<file path="src/rtl/alu_pkg.sv">
// alu_pkg: opcode constants and FSM state type shared by the operand controller.
package alu_pkg;

    localparam logic [3:0] ADD  = 4'd0;
    localparam logic [3:0] SUB  = 4'd1;
    localparam logic [3:0] SHL  = 4'd2;
    localparam logic [3:0] SHR  = 4'd3;
    localparam logic [3:0] CMP  = 4'd4;
    localparam logic [3:0] AND  = 4'd5;
    localparam logic [3:0] OR   = 4'd6;
    localparam logic [3:0] XOR  = 4'd7;
    localparam logic [3:0] NAND = 4'd8;
    localparam logic [3:0] NOR  = 4'd9;
    localparam logic [3:0] XNOR = 4'd10;
    localparam logic [3:0] INV  = 4'd11;
    localparam logic [3:0] NEG  = 4'd12;
    localparam logic [3:0] STO  = 4'd13;
    localparam logic [3:0] SWP  = 4'd14;
    localparam logic [3:0] LOAD = 4'd15;

    typedef enum logic [1:0] {IDLE, EXEC, WB} state_t;

endpackage

</file>
<file path="src/rtl/btn_debounce.sv">
// btn_debounce: 2-flop synchronizer, optional counter filter and rising-edge pulse.
// The counter filter is built only when ALU_OPERAND_CTRL_DEBOUNCE_EN is defined.
module btn_debounce
    import alu_pkg::*;
#(
    parameter int DB_CYCLES = 1000000
) (
    input  logic clk,
    input  logic rst,
    input  logic btn,
    output logic rise
);

    if (DB_CYCLES < 1) begin : g_bad_db
        $error("DB_CYCLES must be at least 1");
    end

    logic [1:0] sync;
    logic       level;
    logic       level_q;

    always_ff @(posedge clk) begin
        if (rst) begin
            sync    <= 2'b00;
            level_q <= 1'b0;
        end else begin
            sync    <= {sync[0], btn};
            level_q <= level;
        end
    end

`ifdef ALU_OPERAND_CTRL_DEBOUNCE_EN
    localparam int CW = $clog2(DB_CYCLES + 1);

    logic [CW-1:0] cnt;

    // level flips only after DB_CYCLES consecutive samples that disagree with it
    always_ff @(posedge clk) begin
        if (rst) begin
            cnt   <= '0;
            level <= 1'b0;
        end else if (sync[1] == level) begin
            cnt <= '0;
        end else if (cnt == CW'(DB_CYCLES - 1)) begin
            cnt   <= '0;
            level <= sync[1];
        end else begin
            cnt <= cnt + 1'b1;
        end
    end
`else
    assign level = sync[1];
`endif

    assign rise = level & ~level_q;

endmodule

</file>
<file path="src/rtl/alu_operand_ctrl.sv">
// alu_operand_ctrl: button-driven IDLE/EXEC/WB sequencer owning ALU operand registers A and B.
// Define ALU_OPERAND_CTRL_DEBOUNCE_EN to enable the DB_CYCLES debounce filter on btnC.
module alu_operand_ctrl
    import alu_pkg::*;
#(
    parameter int WIDTH     = 8,
    parameter int DB_CYCLES = 1000000
) (
    input  logic             clk,
    input  logic             btnU,
    input  logic             btnC,
    input  logic [3:0]       sel,
    input  logic [WIDTH-1:0] din,
    input  logic [WIDTH-1:0] y,
    output logic [WIDTH-1:0] a,
    output logic [WIDTH-1:0] b,
    output logic [3:0]       op_sel,
    output logic [WIDTH-1:0] result,
    output logic             busy,
    output logic             op_done
);

    logic             go;
    logic [WIDTH-1:0] din_q;
    state_t           state;

    btn_debounce #(.DB_CYCLES(DB_CYCLES)) u_btnc (
        .clk  (clk),
        .rst  (btnU),
        .btn  (btnC),
        .rise (go)
    );

    // edges arriving outside IDLE are dropped, never queued
    always_ff @(posedge clk) begin
        if (btnU) begin
            state   <= IDLE;
            a       <= '0;
            b       <= '0;
            result  <= '0;
            din_q   <= '0;
            op_sel  <= 4'd0;
            busy    <= 1'b0;
            op_done <= 1'b0;
        end else begin
            op_done <= 1'b0;
            case (state)
                IDLE: if (go) begin
                    op_sel <= sel;
                    din_q  <= din;
                    busy   <= 1'b1;
                    state  <= EXEC;
                end
                EXEC: begin
                    result <= y;
                    state  <= WB;
                end
                WB: begin
                    a       <= op_sel == STO ? din_q : op_sel == SWP ? b : op_sel == LOAD ? a : result;
                    b       <= op_sel == LOAD ? din_q : op_sel == SWP ? a : b;
                    busy    <= 1'b0;
                    op_done <= 1'b1;
                    state   <= IDLE;
                end
                default: state <= IDLE;
            endcase
        end
    end

endmodule
</file>
<file path="config.mk">
export PLATFORM = ihp-sg13g2
export DESIGN_NAME = alu_operand_ctrl
export DESIGN_NICKNAME = d
export VERILOG_FILES = /design/src/rtl/alu_pkg.sv /design/src/rtl/btn_debounce.sv /design/src/rtl/alu_operand_ctrl.sv
export SDC_FILE = /design/constraint.sdc
export NUM_CORES = 1
export LEC_CHECK = 0
export ABC_AREA = 1
export BUFFER_PORTS_ARGS = -buffer_cell sg13g2_buf_2
export CAP_MARGIN = 0
export CORE_MARGIN = 20
export CORE_UTILIZATION = 40
export DETAILED_ROUTE_END_ITERATION = 16
export PLACE_DENSITY = 0.7
export RECOVER_POWER = 25
export SLEW_MARGIN = 20
export SYNTH_ARGS = -nofsm -noshare
export SYNTH_HDL_FRONTEND = slang
export SYNTH_SLANG_ARGS = --single-unit
</file>
<file path="constraint.sdc">
create_clock -name clk -period 1.2 [get_ports clk]
set_clock_uncertainty 0.15 [all_clocks]
set_input_delay 0.18 -clock clk [delete_from_list [all_inputs] [get_ports clk]]
set_output_delay 0.18 -clock clk [all_outputs]
set_load 0.005 [all_outputs]
</file>
# After elaboration in Yosys (flattened, before gate mapping)

Index checks and enable logic that the tools add are counted.
Widths: inputs -> output; s select.

Register bits: 43

Reduce and logical (&&, ||, !) cells: 7
Muxes and demuxes: 10
Eq/ne operators: 7
Bitwise logic cells: 2

Operators with widths:

| cell               | count |
|---|---|
| $mux 8             | 5 |
| $eq 4x4->1 const B | 3 |
| $reduce_and 2->1   | 4 |
| $pmux 2 s2         | 1 |
| $reduce_bool 2->1  | 2 |
| $ne 3x2->1 const B | 1 |
| $eq 2x1->1 const B | 1 |
| $eq 2x2->1 const B | 1 |
| $logic_not 2->1    | 1 |
| $mux 1             | 2 |
| $mux 2             | 1 |
| $ne 2x2->1 const B | 1 |
| $pmux 1 s2         | 1 |
| $and 1x1->1        | 1 |
| $not 1->1          | 1 |

# Depth between registers and ports, before layout

Gate-level depths: netlist (run 1).

Depth in word-level cells: 4
Depth in mapped cells: 9

# Cells and area by module

Synthesis (run 1) repeated with hierarchy kept, for this count alone.

Cells, all modules: 256
Area total of the unflattened synthesis: 3973.5 sq um

Modules (own cells, without submodules):

| module           | area each (sq um) | instances | cells each |
|---|---|---|---|
| alu_operand_ctrl | 3750.4            | 1         | 245 |
| btn_debounce     | 223.2             | 1         | 11 |

# Worst setup path before layout (run 1)

Ideal clock, no wire load.

Kind: register to register
From: register op_sel[3]
To: register a[3]
Arrival time: 0.812 ns
Path buffers: 2
Cell stages (with the launch flop): 10
Required time: 0.929 ns
Slack: 0.117 ns
Cell sequence: dfrbpq_1 -> nand2_2 -> nor2b_2 -> buf_8 -> nand2_2 -> nand2_2 -> buf_8 -> nand2_2 -> nand2_2 -> a21oi_2

Cells in the longest elaborated chain, start to end: 3
Elaborated cells between the ends (all ways): 7
Classes of those cells: 4 x eq/ne; 2 x mux; 1 x reduce/logical

RTL lines:

| element                                                            | line                   | text |
|---|---|---|
| start: declaration                                                 | alu_operand_ctrl.sv:17 | `output logic [3:0] op_sel,` |
| start signal: assignment                                           | alu_operand_ctrl.sv:49 | `op_sel <= sel;` |
| $eq 4x4->1                                                         | alu_operand_ctrl.sv:59 | `a <= op_sel == STO ? din_q : op_sel == SWP ? b : op_sel == LOAD ? a : result;` |
| $ne 3x2->1 (no source line) / $mux 8 (equally long branches)       | n/a                    |  |
| $reduce_and 2->1 (no source line) / $mux 8 (equally long branches) | n/a                    |  |
| end signal: assignment                                             | alu_operand_ctrl.sv:59 |  |
| end: declaration                                                   | alu_operand_ctrl.sv:15 | `output logic [WIDTH-1:0] a,` |

Several ways; a longest one is shown, not always the timed one.
A chain may end at the register's enable or synchronous reset.

# Final worst setup path (run 1)

From: input btnU
To: register u_btnc.sync[0]

RTL lines:

| element                | line                   | text |
|---|---|---|
| start: declaration     | alu_operand_ctrl.sv:10 | `input logic btnU,` |
| end signal: assignment | btn_debounce.sv:27     | `sync <= {sync[0], btn};` |
| end: declaration       | btn_debounce.sv:18     | `logic [1:0] sync;` |

No word-level cell between the ends.

==> results of run 1 <==
worst max-delay path, cell delays in order:
cell and delay (ns):
dlygate4sd3_1 0.36, buf_2 0.12, nor2b_1 0.06, dlygate4sd3_1 0.37
synthesized netlist by cell type:
| master | instances | area [sq um] |
|---|---|---|
| a21oi_1 | 29 | 263 |
| tiehi | 1 | 7.26 |
| buf_8 | 4 | 94.3 |
| o21ai_1 | 36 | 327 |
| nor3_2 | 1 | 16.3 |
| nand2_2 | 8 | 87.1 |
| nand3b_1 | 1 | 12.7 |
| buf_1 | 7 | 50.8 |
| inv_4 | 1 | 10.9 |
| nor3_1 | 1 | 9.07 |
| nand2_1 | 29 | 210 |
| nor2b_2 | 1 | 12.7 |
| nand3_1 | 16 | 145 |
| nor2_2 | 8 | 87.1 |
| buf_4 | 1 | 14.5 |
| nor2b_1 | 2 | 18.1 |
| inv_2 | 1 | 7.26 |
| nor2_1 | 14 | 102 |
| buf_2 | 2 | 18.1 |
| a21oi_2 | 8 | 116 |
| nand4_1 | 1 | 10.9 |
| inv_1 | 39 | 212 |
| dfrbpq_1 | 43 | 2110 |
per-stage QoR:
step / power (mW) / instance area, sq um / worst slack (ns)
6_report: 2.78 / 5050 / 0.0756
5_1_grt: 2.87 / 5050 / 0.00310
4_1_cts: 2.80 / 5020 / 0.0732
3_5_place_dp: 2.18 / 4750 / 0.117
3_3_place_gp: 2.17 / 4750 / 0.118
2_1_floorplan: 2.11 / 4240 / 0.117
cell type report:
cell class              instances  area, sq um  area share
flip-flops and latches         43         2110       0.417
tie cells                      43          312      0.0618
multi-input cells             155         1420       0.281
repair buffers                 87          827       0.164
inverters                      41          229      0.0453
clock inverters                 5         27.2     0.00539
clock buffers                   9          131      0.0259
flip-flops by register name (all words and copies together) (netlist names):
signal and cells:
a 8, b 8, din_q 8, result 8, op_sel 4, state 2
u_btnc.sync 2, busy 1, op_done 1, u_btnc.level_q 1
cells by family (layout without fill, tap and decap cells):
| family | Yosys count | after routing | share of synthesized area |
|---|---|---|---|
| flops | 43 | 43 | 0.535 |
| simple gates | 82 | 82 | 0.181 |
| other cells | 1 | 43 | 0.00184 |
| compound gates | 73 | 73 | 0.179 |
| buf+inv | 55 | 142 | 0.104 |
routing by layer:
metal | global-route usage | wire, microns
Metal2 | 0.133 | 3890
Metal3 | 0.0864 | 3460
Metal4 | 0 | 93
Metal5 | 0 | 0
worst max-delay path by stage:
stage               cells past startpoint  slack (ns)              to
floorplan                               9        0.12            a[3]
global placement                        7        0.12       op_sel[1]
detailed placement                      7        0.12       op_sel[2]
CTS                                     6        0.07       op_sel[2]
global route                            5       0.003            a[5]
finish                                  4        0.08  u_btnc.sync[0]
power by group:
group / internal [mW] / switching (mW)
sequential: 1.98 / 0.0134
clock: 0.288 / 0.319
combinational: 0.0773 / 0.0953
==> flow_metrics.env, run 1 <==
export IMPL_status="finished clean"
export IMPL_htree_num_levels=3
export IMPL_nets=403
export IMPL_drv_fanout=0
export IMPL_post_route_drc_count=0
export IMPL_filler_cell_count=564
export IMPL_yosys_warnings=1
export IMPL_routed_via_density=4.85
export IMPL_worst_hold_slack_ns=0.0124
export IMPL_grt_pass1_vias=1871
export IMPL_hold_path_end="din_q[6]"
export IMPL_maxSlewViolCount=0
export IMPL_avgRoutedWirePerCell_microns=19.4
export IMPL_ant_nets=0
export IMPL_ys_ff_latch=43
export IMPL_holdBufCountCts=7
export IMPL_cts_root_buf="buf_4"
export IMPL_tightestPinTransition_ns=0.186
export IMPL_drv_cap=0
export IMPL_num_vias=1856
export IMPL_reg2reg_depth=6
export IMPL_grt_total_usage=0.0534
export IMPL_synthDistinctLibCells=23
export IMPL_clockBufferDepth=2
export IMPL_postSynthCellCount=254
export IMPL_diodes=0
export IMPL_antenna_found_initial=0
export IMPL_cp_max_fo=8
export IMPL_rows=25
export IMPL_drtPass1Iterations=4
export IMPL_finalSetupViolCount=0
export IMPL_pwr_density_cell_nw_per_um2=550
export IMPL_final_common_cell="inv_1"
export IMPL_placed_cells_incl_taps=359
export IMPL_r2r_start="state[0]"
export IMPL_cts_sinks=43
export IMPL_cts_setup_buffers=0
export IMPL_worstSkewPairLatency_ns=0.23
export IMPL_die_area_sq_um=19400
export IMPL_drtIter0Drc=78
export IMPL_p_leak_nw=289
export IMPL_end_kind="flop"
export IMPL_timing_final_crit_share=0.937
export IMPL_layout_drive_gt1_share=0.209
export IMPL_die_height_microns=139
export IMPL_r2r_setup_slack_ns=0.08
export IMPL_setup_tns_ns=0
export IMPL_io_buffers=52
export IMPL_io_pins=53
export IMPL_cp_start_kind="input pin"
export IMPL_wirelength_mm=7.44
export IMPL_core_sq_um=9340
export IMPL_place_gp_congestion=0.499
export IMPL_grt_pass1_wl_mm=11.5
export IMPL_min_period_ns=1.12
export IMPL_fmax_mhz=889
export IMPL_cts_resized=0
export IMPL_yosysSeqAreaShare=0.535
export IMPL_tritoncts="built"
export IMPL_reg2reg_to="b[7]"
export IMPL_num_tap_cells=0
export IMPL_hp_start="din[6]"
export IMPL_worstHoldPathType="in -> reg"
export IMPL_final_hold_viol_count=0
export IMPL_ir_drop_v=0.00857
export IMPL_crit_arrival_ns=1.09
export IMPL_relSlewSlack=0.926
export IMPL_cts_made_buffers=9
export IMPL_grt_overflow=0
export IMPL_critPathRequiredTime_ns=1.16
export IMPL_rsz0062_at_grt="no"
export IMPL_grt_max_degree=9
export IMPL_path_clk_slew_ns=0.04
export IMPL_final_cell_mix="inv_1, dfrbpq_1, tiehi"
export IMPL_hold_depth=3
export IMPL_startpoint="btnU"
export IMPL_crit_type="in -> reg"
export IMPL_final_core_util=0.540
export IMPL_syn_mean_instance_area_sq_um=15.5
export IMPL_dp_hpwl_mm=6.18
export IMPL_layout_cells_non_filler=383
export IMPL_areaGrowthSynthToFinish_pct=28.2
export IMPL_start_util=0.422
export IMPL_dieWidth_microns=139
export IMPL_synth_area_sq_um=3940
Power figures use the tool's default switching activity.
==> run 2, diff against run 1 <==
Settings changed: ABC_AREA 1 to not set.
==> flow_metrics.env, run 2 <==
export IMPL_crit_arrival_ns=1.10
export IMPL_place_area_sq_um=4720
export IMPL_rows=25
export IMPL_htree_num_levels=3
export IMPL_drtIter0Drc=54
export IMPL_antenna_found_initial=0
export IMPL_synthMuxAreaShare=0
export IMPL_reg2reg_depth=5
export IMPL_r2r_setup_slack_ns=0.03
export IMPL_endpoint="a[7]"
export IMPL_drv_cap=0
export IMPL_crit_type="reg -> reg"
export IMPL_wl_metal2_mm=4.40
export IMPL_rsz0062_at_grt="no"
export IMPL_synthDistinctLibCells=23
export IMPL_synth_top_area_frac=0.540
export IMPL_synth_xor_area_frac=0
export IMPL_relSlewSlack=0.922
export IMPL_synthSimpleGateAreaFrac=0.232
export IMPL_synth_compound_area_frac=0.171
export IMPL_cp_max_fo=6
export IMPL_tritoncts="built"
export IMPL_die_height_microns=139
export IMPL_layout_drive_gt1_share=0.184
export IMPL_r2r_start="op_sel[3]"
export IMPL_syn_mean_instance_area_sq_um=16.2
export IMPL_path_clk_slew_ns=0.04
export IMPL_netlist_top_cells_count="dfrbpq_1, nand2_1, a21oi_1, nor2_1, a221oi_1"
export IMPL_worst_hold_slack_ns=0.114
export IMPL_dp_hpwl_mm=6.36
export IMPL_clockBufferDepth=2
export IMPL_ir_drop_v=0.00449
export IMPL_filler_cell_count=534
export IMPL_drtPass1Iterations=4
export IMPL_num_vias=1993
export IMPL_yosysSeqAreaShare=0.540
export IMPL_placed_cells_incl_taps=344
export IMPL_synth_ff_type="dfrbpq_1"
export IMPL_grt_max_degree=9
export IMPL_ys_ff_latch=43
export IMPL_synth_most_common_cell="dfrbpq_1"
export IMPL_dpl_worst_slack_ns=0.0241
export IMPL_yosys_area_top_type="dfrbpq_1"
export IMPL_grt_pass1_vias=2057
export IMPL_layout_cells_non_filler=381
export IMPL_cts_root_buf="buf_4"
export IMPL_stdcell_area_sq_um=5250
export IMPL_wl_metal3_mm=3.81
export IMPL_synth_comb_area_leader="simple AND/OR/NAND/NOR gates"
export IMPL_min_period_ns=1.17
export IMPL_end_kind="flop"
export IMPL_final_cell_mix="buf_2, tiehi, dfrbpq_1"
export IMPL_reg2reg_to="a[7]"
export IMPL_routed_via_density=5.23
export IMPL_timing_final_ws_setup_ns=0.0291
export IMPL_critPathRequiredTime_ns=1.13
export IMPL_final_core_util=0.565
export IMPL_final_common_cell="buf_2"
export IMPL_cts_made_buffers=9
export IMPL_num_tap_cells=0
export IMPL_place_gp_congestion=0.500
export IMPL_dieWidth_microns=139
export IMPL_avgRoutedWirePerCell_microns=21.9
export IMPL_timing_final_crit_share=0.976
export IMPL_drv_fanout=0
export IMPL_cts_sinks=43
export IMPL_wirelength_mm=8.36
export IMPL_grt_pass1_wl_mm=13.0
export IMPL_die_area_sq_um=19300
export IMPL_postSynthCellCount=241
export IMPL_grt_total_usage=0.0606
export IMPL_worstHoldPathType="reg -> reg"
export IMPL_io_pins=53
export IMPL_final_hold_viol_count=0
export IMPL_startpoint="op_sel[3]"
export IMPL_fmax_mhz=854
export IMPL_grt_overflow=0
export IMPL_maxSlewViolCount=0
export IMPL_areaGrowthSynthToFinish_pct=34.6
export IMPL_start_util=0.420
export IMPL_nets=401
export IMPL_ant_nets=0
export IMPL_p_leak_nw=274
export IMPL_ys_top_cells_by_area="dfrbpq_1, nand2_1, a221oi_1"
export IMPL_synth_area_sq_um=3900
export IMPL_pwr_density_cell_nw_per_um2=531
export IMPL_finalSetupViolCount=0
export IMPL_cp_start_kind="flop"
export IMPL_tightestPinTransition_ns=0.197
export IMPL_io_buffers=52
export IMPL_wl_metal4_microns=144
export IMPL_yosys_warnings=1
export IMPL_setup_tns_ns=0
export IMPL_post_route_drc_count=0
export IMPL_status="finished clean"
export IMPL_total_power_mw=2.79
export IMPL_diodes=0
export IMPL_core_sq_um=9300
export IMPL_worstSkewPairLatency_ns=0.23
-- run 2: cell types whose count changed after synthesis, moves of 9 or more --
| cell | change |
|---|---|
| a221oi_1 | +16 |
| and2_1 | +9 |
| inv_1 | -28 |
| nand2b_1 | +14 |
| nand3_1 | -15 |
| o21ai_1 | -27 |
-- run 2: where the power goes --
part           switching, mW  internal, mW
Combinational         0.0801        0.0994
Sequential            0.0178          1.97
Clock                  0.329         0.288
-- run 2: worst min-delay path by stage --
| stage | end | cells past startpoint | from | slack [ns] |
|---|---|---|---|---|
| 2_1_floorplan | u_btnc.sync[1] | 1 | u_btnc.sync[0] | 0.1 |
| 4_1_cts | u_btnc.sync[1] | 1 | u_btnc.sync[0] | 0.12 |
| 3_3_place_gp | u_btnc.sync[1] | 1 | u_btnc.sync[0] | 0.1 |
| 5_1_grt | u_btnc.sync[1] | 1 | u_btnc.sync[0] | 0.13 |
| 6_report | u_btnc.sync[1] | 1 | u_btnc.sync[0] | 0.11 |
| 3_5_place_dp | u_btnc.sync[1] | 1 | u_btnc.sync[0] | 0.11 |
-- run 2: critical path, stage by stage (launching register included) --
cell and delay, ns:
dfrbpq_1 0.22, and2_2 0.15, buf_1 0.16, a221oi_1 0.10, a21o_1 0.12, a221oi_1 0.13
-- run 2: cells by family (layout without fill, tap and decap cells) --
group,Yosys count,count (layout)
simple gates,108,108
flops,43,43
buf+inv,28,126
compound gates,61,61
other cells,1,43
-- run 2: layout make-up --
cell class / count / area (sq um) / share of cell area
tie cells: 43 / 312 / 0.0594
repair buffers: 101 / 1030 / 0.196
multi-input cells: 169 / 1580 / 0.301
inverters: 11 / 61.7 / 0.0117
flip-flops and latches: 43 / 2110 / 0.402
clock inverters: 5 / 27.2 / 0.00518
clock buffers: 9 / 131 / 0.0249
-- run 2: per-layer routing --
metal / vias up / GRT usage / share of wire
Metal1: 1091 / - / -
Metal2: 873 / 0.153 / 0.53
Metal3: 29 / 0.0963 / 0.46
Metal4: 0 / 0 / 0.017
Metal5: - / 0 / 0
-- run 2: what timing repair did --
action                                  in CTS  in global routing
pin swaps                                    0                  2
cloned                                       0                  0
hold buffers                                22                  0
resized for setup                            3                 10
endpoints found under the setup margin       2                 27
endpoints found under the hold margin       21                  0
setup buffers                                0                  1
==> run 3, diff against run 2 <==
Settings changed: PLACE_DENSITY 0.7 to 0.72.
Clock period 1.2 ns to 1 ns, I/O delays scaled along.
==> flow_metrics.env, run 3 (synthesized netlist as in run 2, its figures left out) <==
export IMPL_cts_sinks=43
export IMPL_nets=435
export IMPL_final_hold_viol_count=0
export IMPL_relSlewSlack=0.920
export IMPL_maxSlewViolCount=0
export IMPL_end_kind="flop"
export IMPL_drtPass1Iterations=4
export IMPL_path_clk_slew_ns=0.04
export IMPL_violations="setup timing"
export IMPL_antenna_found_initial=0
export IMPL_status="finished, violations left"
export IMPL_fmax_mhz=928
export IMPL_dpl_worst_slack_ns=-0.0947
export IMPL_rows=25
export IMPL_drtIter0Drc=108
export IMPL_wirelength_mm=9.10
export IMPL_core_sq_um=9300
export IMPL_final_cell_mix="buf_2, tiehi, buf_1"
export IMPL_tightestPinTransition_ns=0.200
export IMPL_slowest_stage="dfrbpq_2"
export IMPL_cp_cell_sequence="inv_1 -> buf_2 -> a22oi_1 -> or2_1 -> a221oi_1"
export IMPL_critPathRequiredTime_ns=0.93
export IMPL_crit_arrival_ns=1.01
export IMPL_tritoncts="built"
export IMPL_num_tap_cells=0
export IMPL_timing_final_ws_setup_ns=-0.0773
export IMPL_critPathMaxStageDelay_ns=0.21
export IMPL_avgRoutedWirePerCell_microns=21.8
export IMPL_grt_pass1_vias=2258
export IMPL_die_height_microns=139
export IMPL_drv_cap=0
export IMPL_total_power_mw=3.45
export IMPL_worstHoldPathType="in -> reg"
export IMPL_rsz0062_at_grt="yes"
export IMPL_drv_fanout=0
export IMPL_finalSetupViolCount=25
export IMPL_clockBufferDepth=2
export IMPL_place_gp_congestion=0.500
export IMPL_p_leak_nw=241
export IMPL_htree_num_levels=3
export IMPL_final_core_util=0.666
export IMPL_timing_final_crit_share=1.08
export IMPL_final_common_cell="buf_2"
export IMPL_diodes=0
export IMPL_grt_pass1_wl_mm=13.9
export IMPL_dp_hpwl_mm=6.69
export IMPL_dieWidth_microns=139
export IMPL_layout_drive_gt1_share=0.345
export IMPL_die_area_sq_um=19300
export IMPL_worstSkewPairLatency_ns=0.23
export IMPL_start_util=0.420
export IMPL_ant_nets=0
export IMPL_min_period_ns=1.08
export IMPL_pwr_density_cell_nw_per_um2=557
export IMPL_crit_type="reg -> reg"
export IMPL_routed_via_density=5.18
export IMPL_grt_total_usage=0.0640
export IMPL_areaGrowthSynthToFinish_pct=58.8
export IMPL_io_pins=53
export IMPL_stdcell_area_sq_um=6200
export IMPL_grt_max_degree=9
export IMPL_post_route_drc_count=0
export IMPL_ir_drop_v=0.00874
export IMPL_io_buffers=52
export IMPL_cp_start_kind="flop"
export IMPL_grt_overflow=0
export IMPL_cp_max_fo=5
export IMPL_cts_made_buffers=9
export IMPL_num_vias=2160
export IMPL_cts_root_buf="buf_4"
export IMPL_place_area_sq_um=5140
[run 3: changes by cell type in the layout (fill, tap and decap cells not counted), moves of 8 or more]
| cell | delta |
|---|---|
| nor2_1 | -16 |
| nor2_2 | +16 |
| a21oi_1 | -13 |
| a21oi_2 | +13 |
| buf_8 | +13 |
| buf_1 | +12 |
| nand2_1 | -12 |
| nand2_2 | +12 |
| nor3_1 | -8 |
| nor3_2 | +8 |
[run 3: path summary, 6_finish.rpt]
kind              slack (ns)  depth (start not counted)            from        endpoint
setup / recovery       -0.08                          5       op_sel[1]            a[4]
hold / removal          0.11                          3            btnU       op_sel[3]
setup reg to reg       -0.08                          5       op_sel[1]            a[4]
hold reg to reg         0.11                          1  u_btnc.sync[0]  u_btnc.sync[1]
[run 3: cell type report]
cell class,instances,area (sq um)
tie cells,43,312
repair buffers,135,1730
fillers,462,3100
multi-input cells,169,1810
clock buffers,11,145
inverters,11,59.9
flip-flops and latches,43,2120
clock inverters,5,27.2
[run 3: metal layers]
layer   share of wire  wire (microns)  vias to the layer above  GRT usage
Metal1              -               -                     1168          -
Metal3           0.41            3760                       48     0.0992
Metal5              0               0                        -          0
Metal2           0.56            5110                      944      0.165
Metal4          0.025             230                        0          0
[run 3: what timing repair did]
item | CTS | global route
endpoints found under the hold margin | 22 | 0
resized for setup | 40 | 37
setup buffers | 3 | 4
gates cloned | 0 | 0
hold buffers | 22 | 0
setup endpoints to repair | 29 | 38
pin swaps | 19 | 28
[run 3: report_power, final]
group | switching (mW) | internal (mW) | total (mW)
Combinational | 0.126 | 0.175 | 0.301
Sequential | 0.0179 | 2.37 | 2.39
Clock | 0.395 | 0.368 | 0.763
[run 3: stage by stage]
stage          hold slack, ns  std cells  setup TNS [ns]
2_1_floorplan          0.0901        283          -0.462
3_3_place_gp           0.0986        372          -0.915
3_5_place_dp            0.107        372           -1.21
4_1_cts                0.0886        413           -1.02
5_1_grt                0.0976        417           -2.74
6_report                0.112        417           -1.01
[run 3: worst max-delay path: cells and delay by family, from the launching register on]
kind | cells | cell delay (ns)
flops | 1 | 0.21
buf+inv | 2 | 0.22
simple gates | 1 | 0.11
compound gates | 2 | 0.24
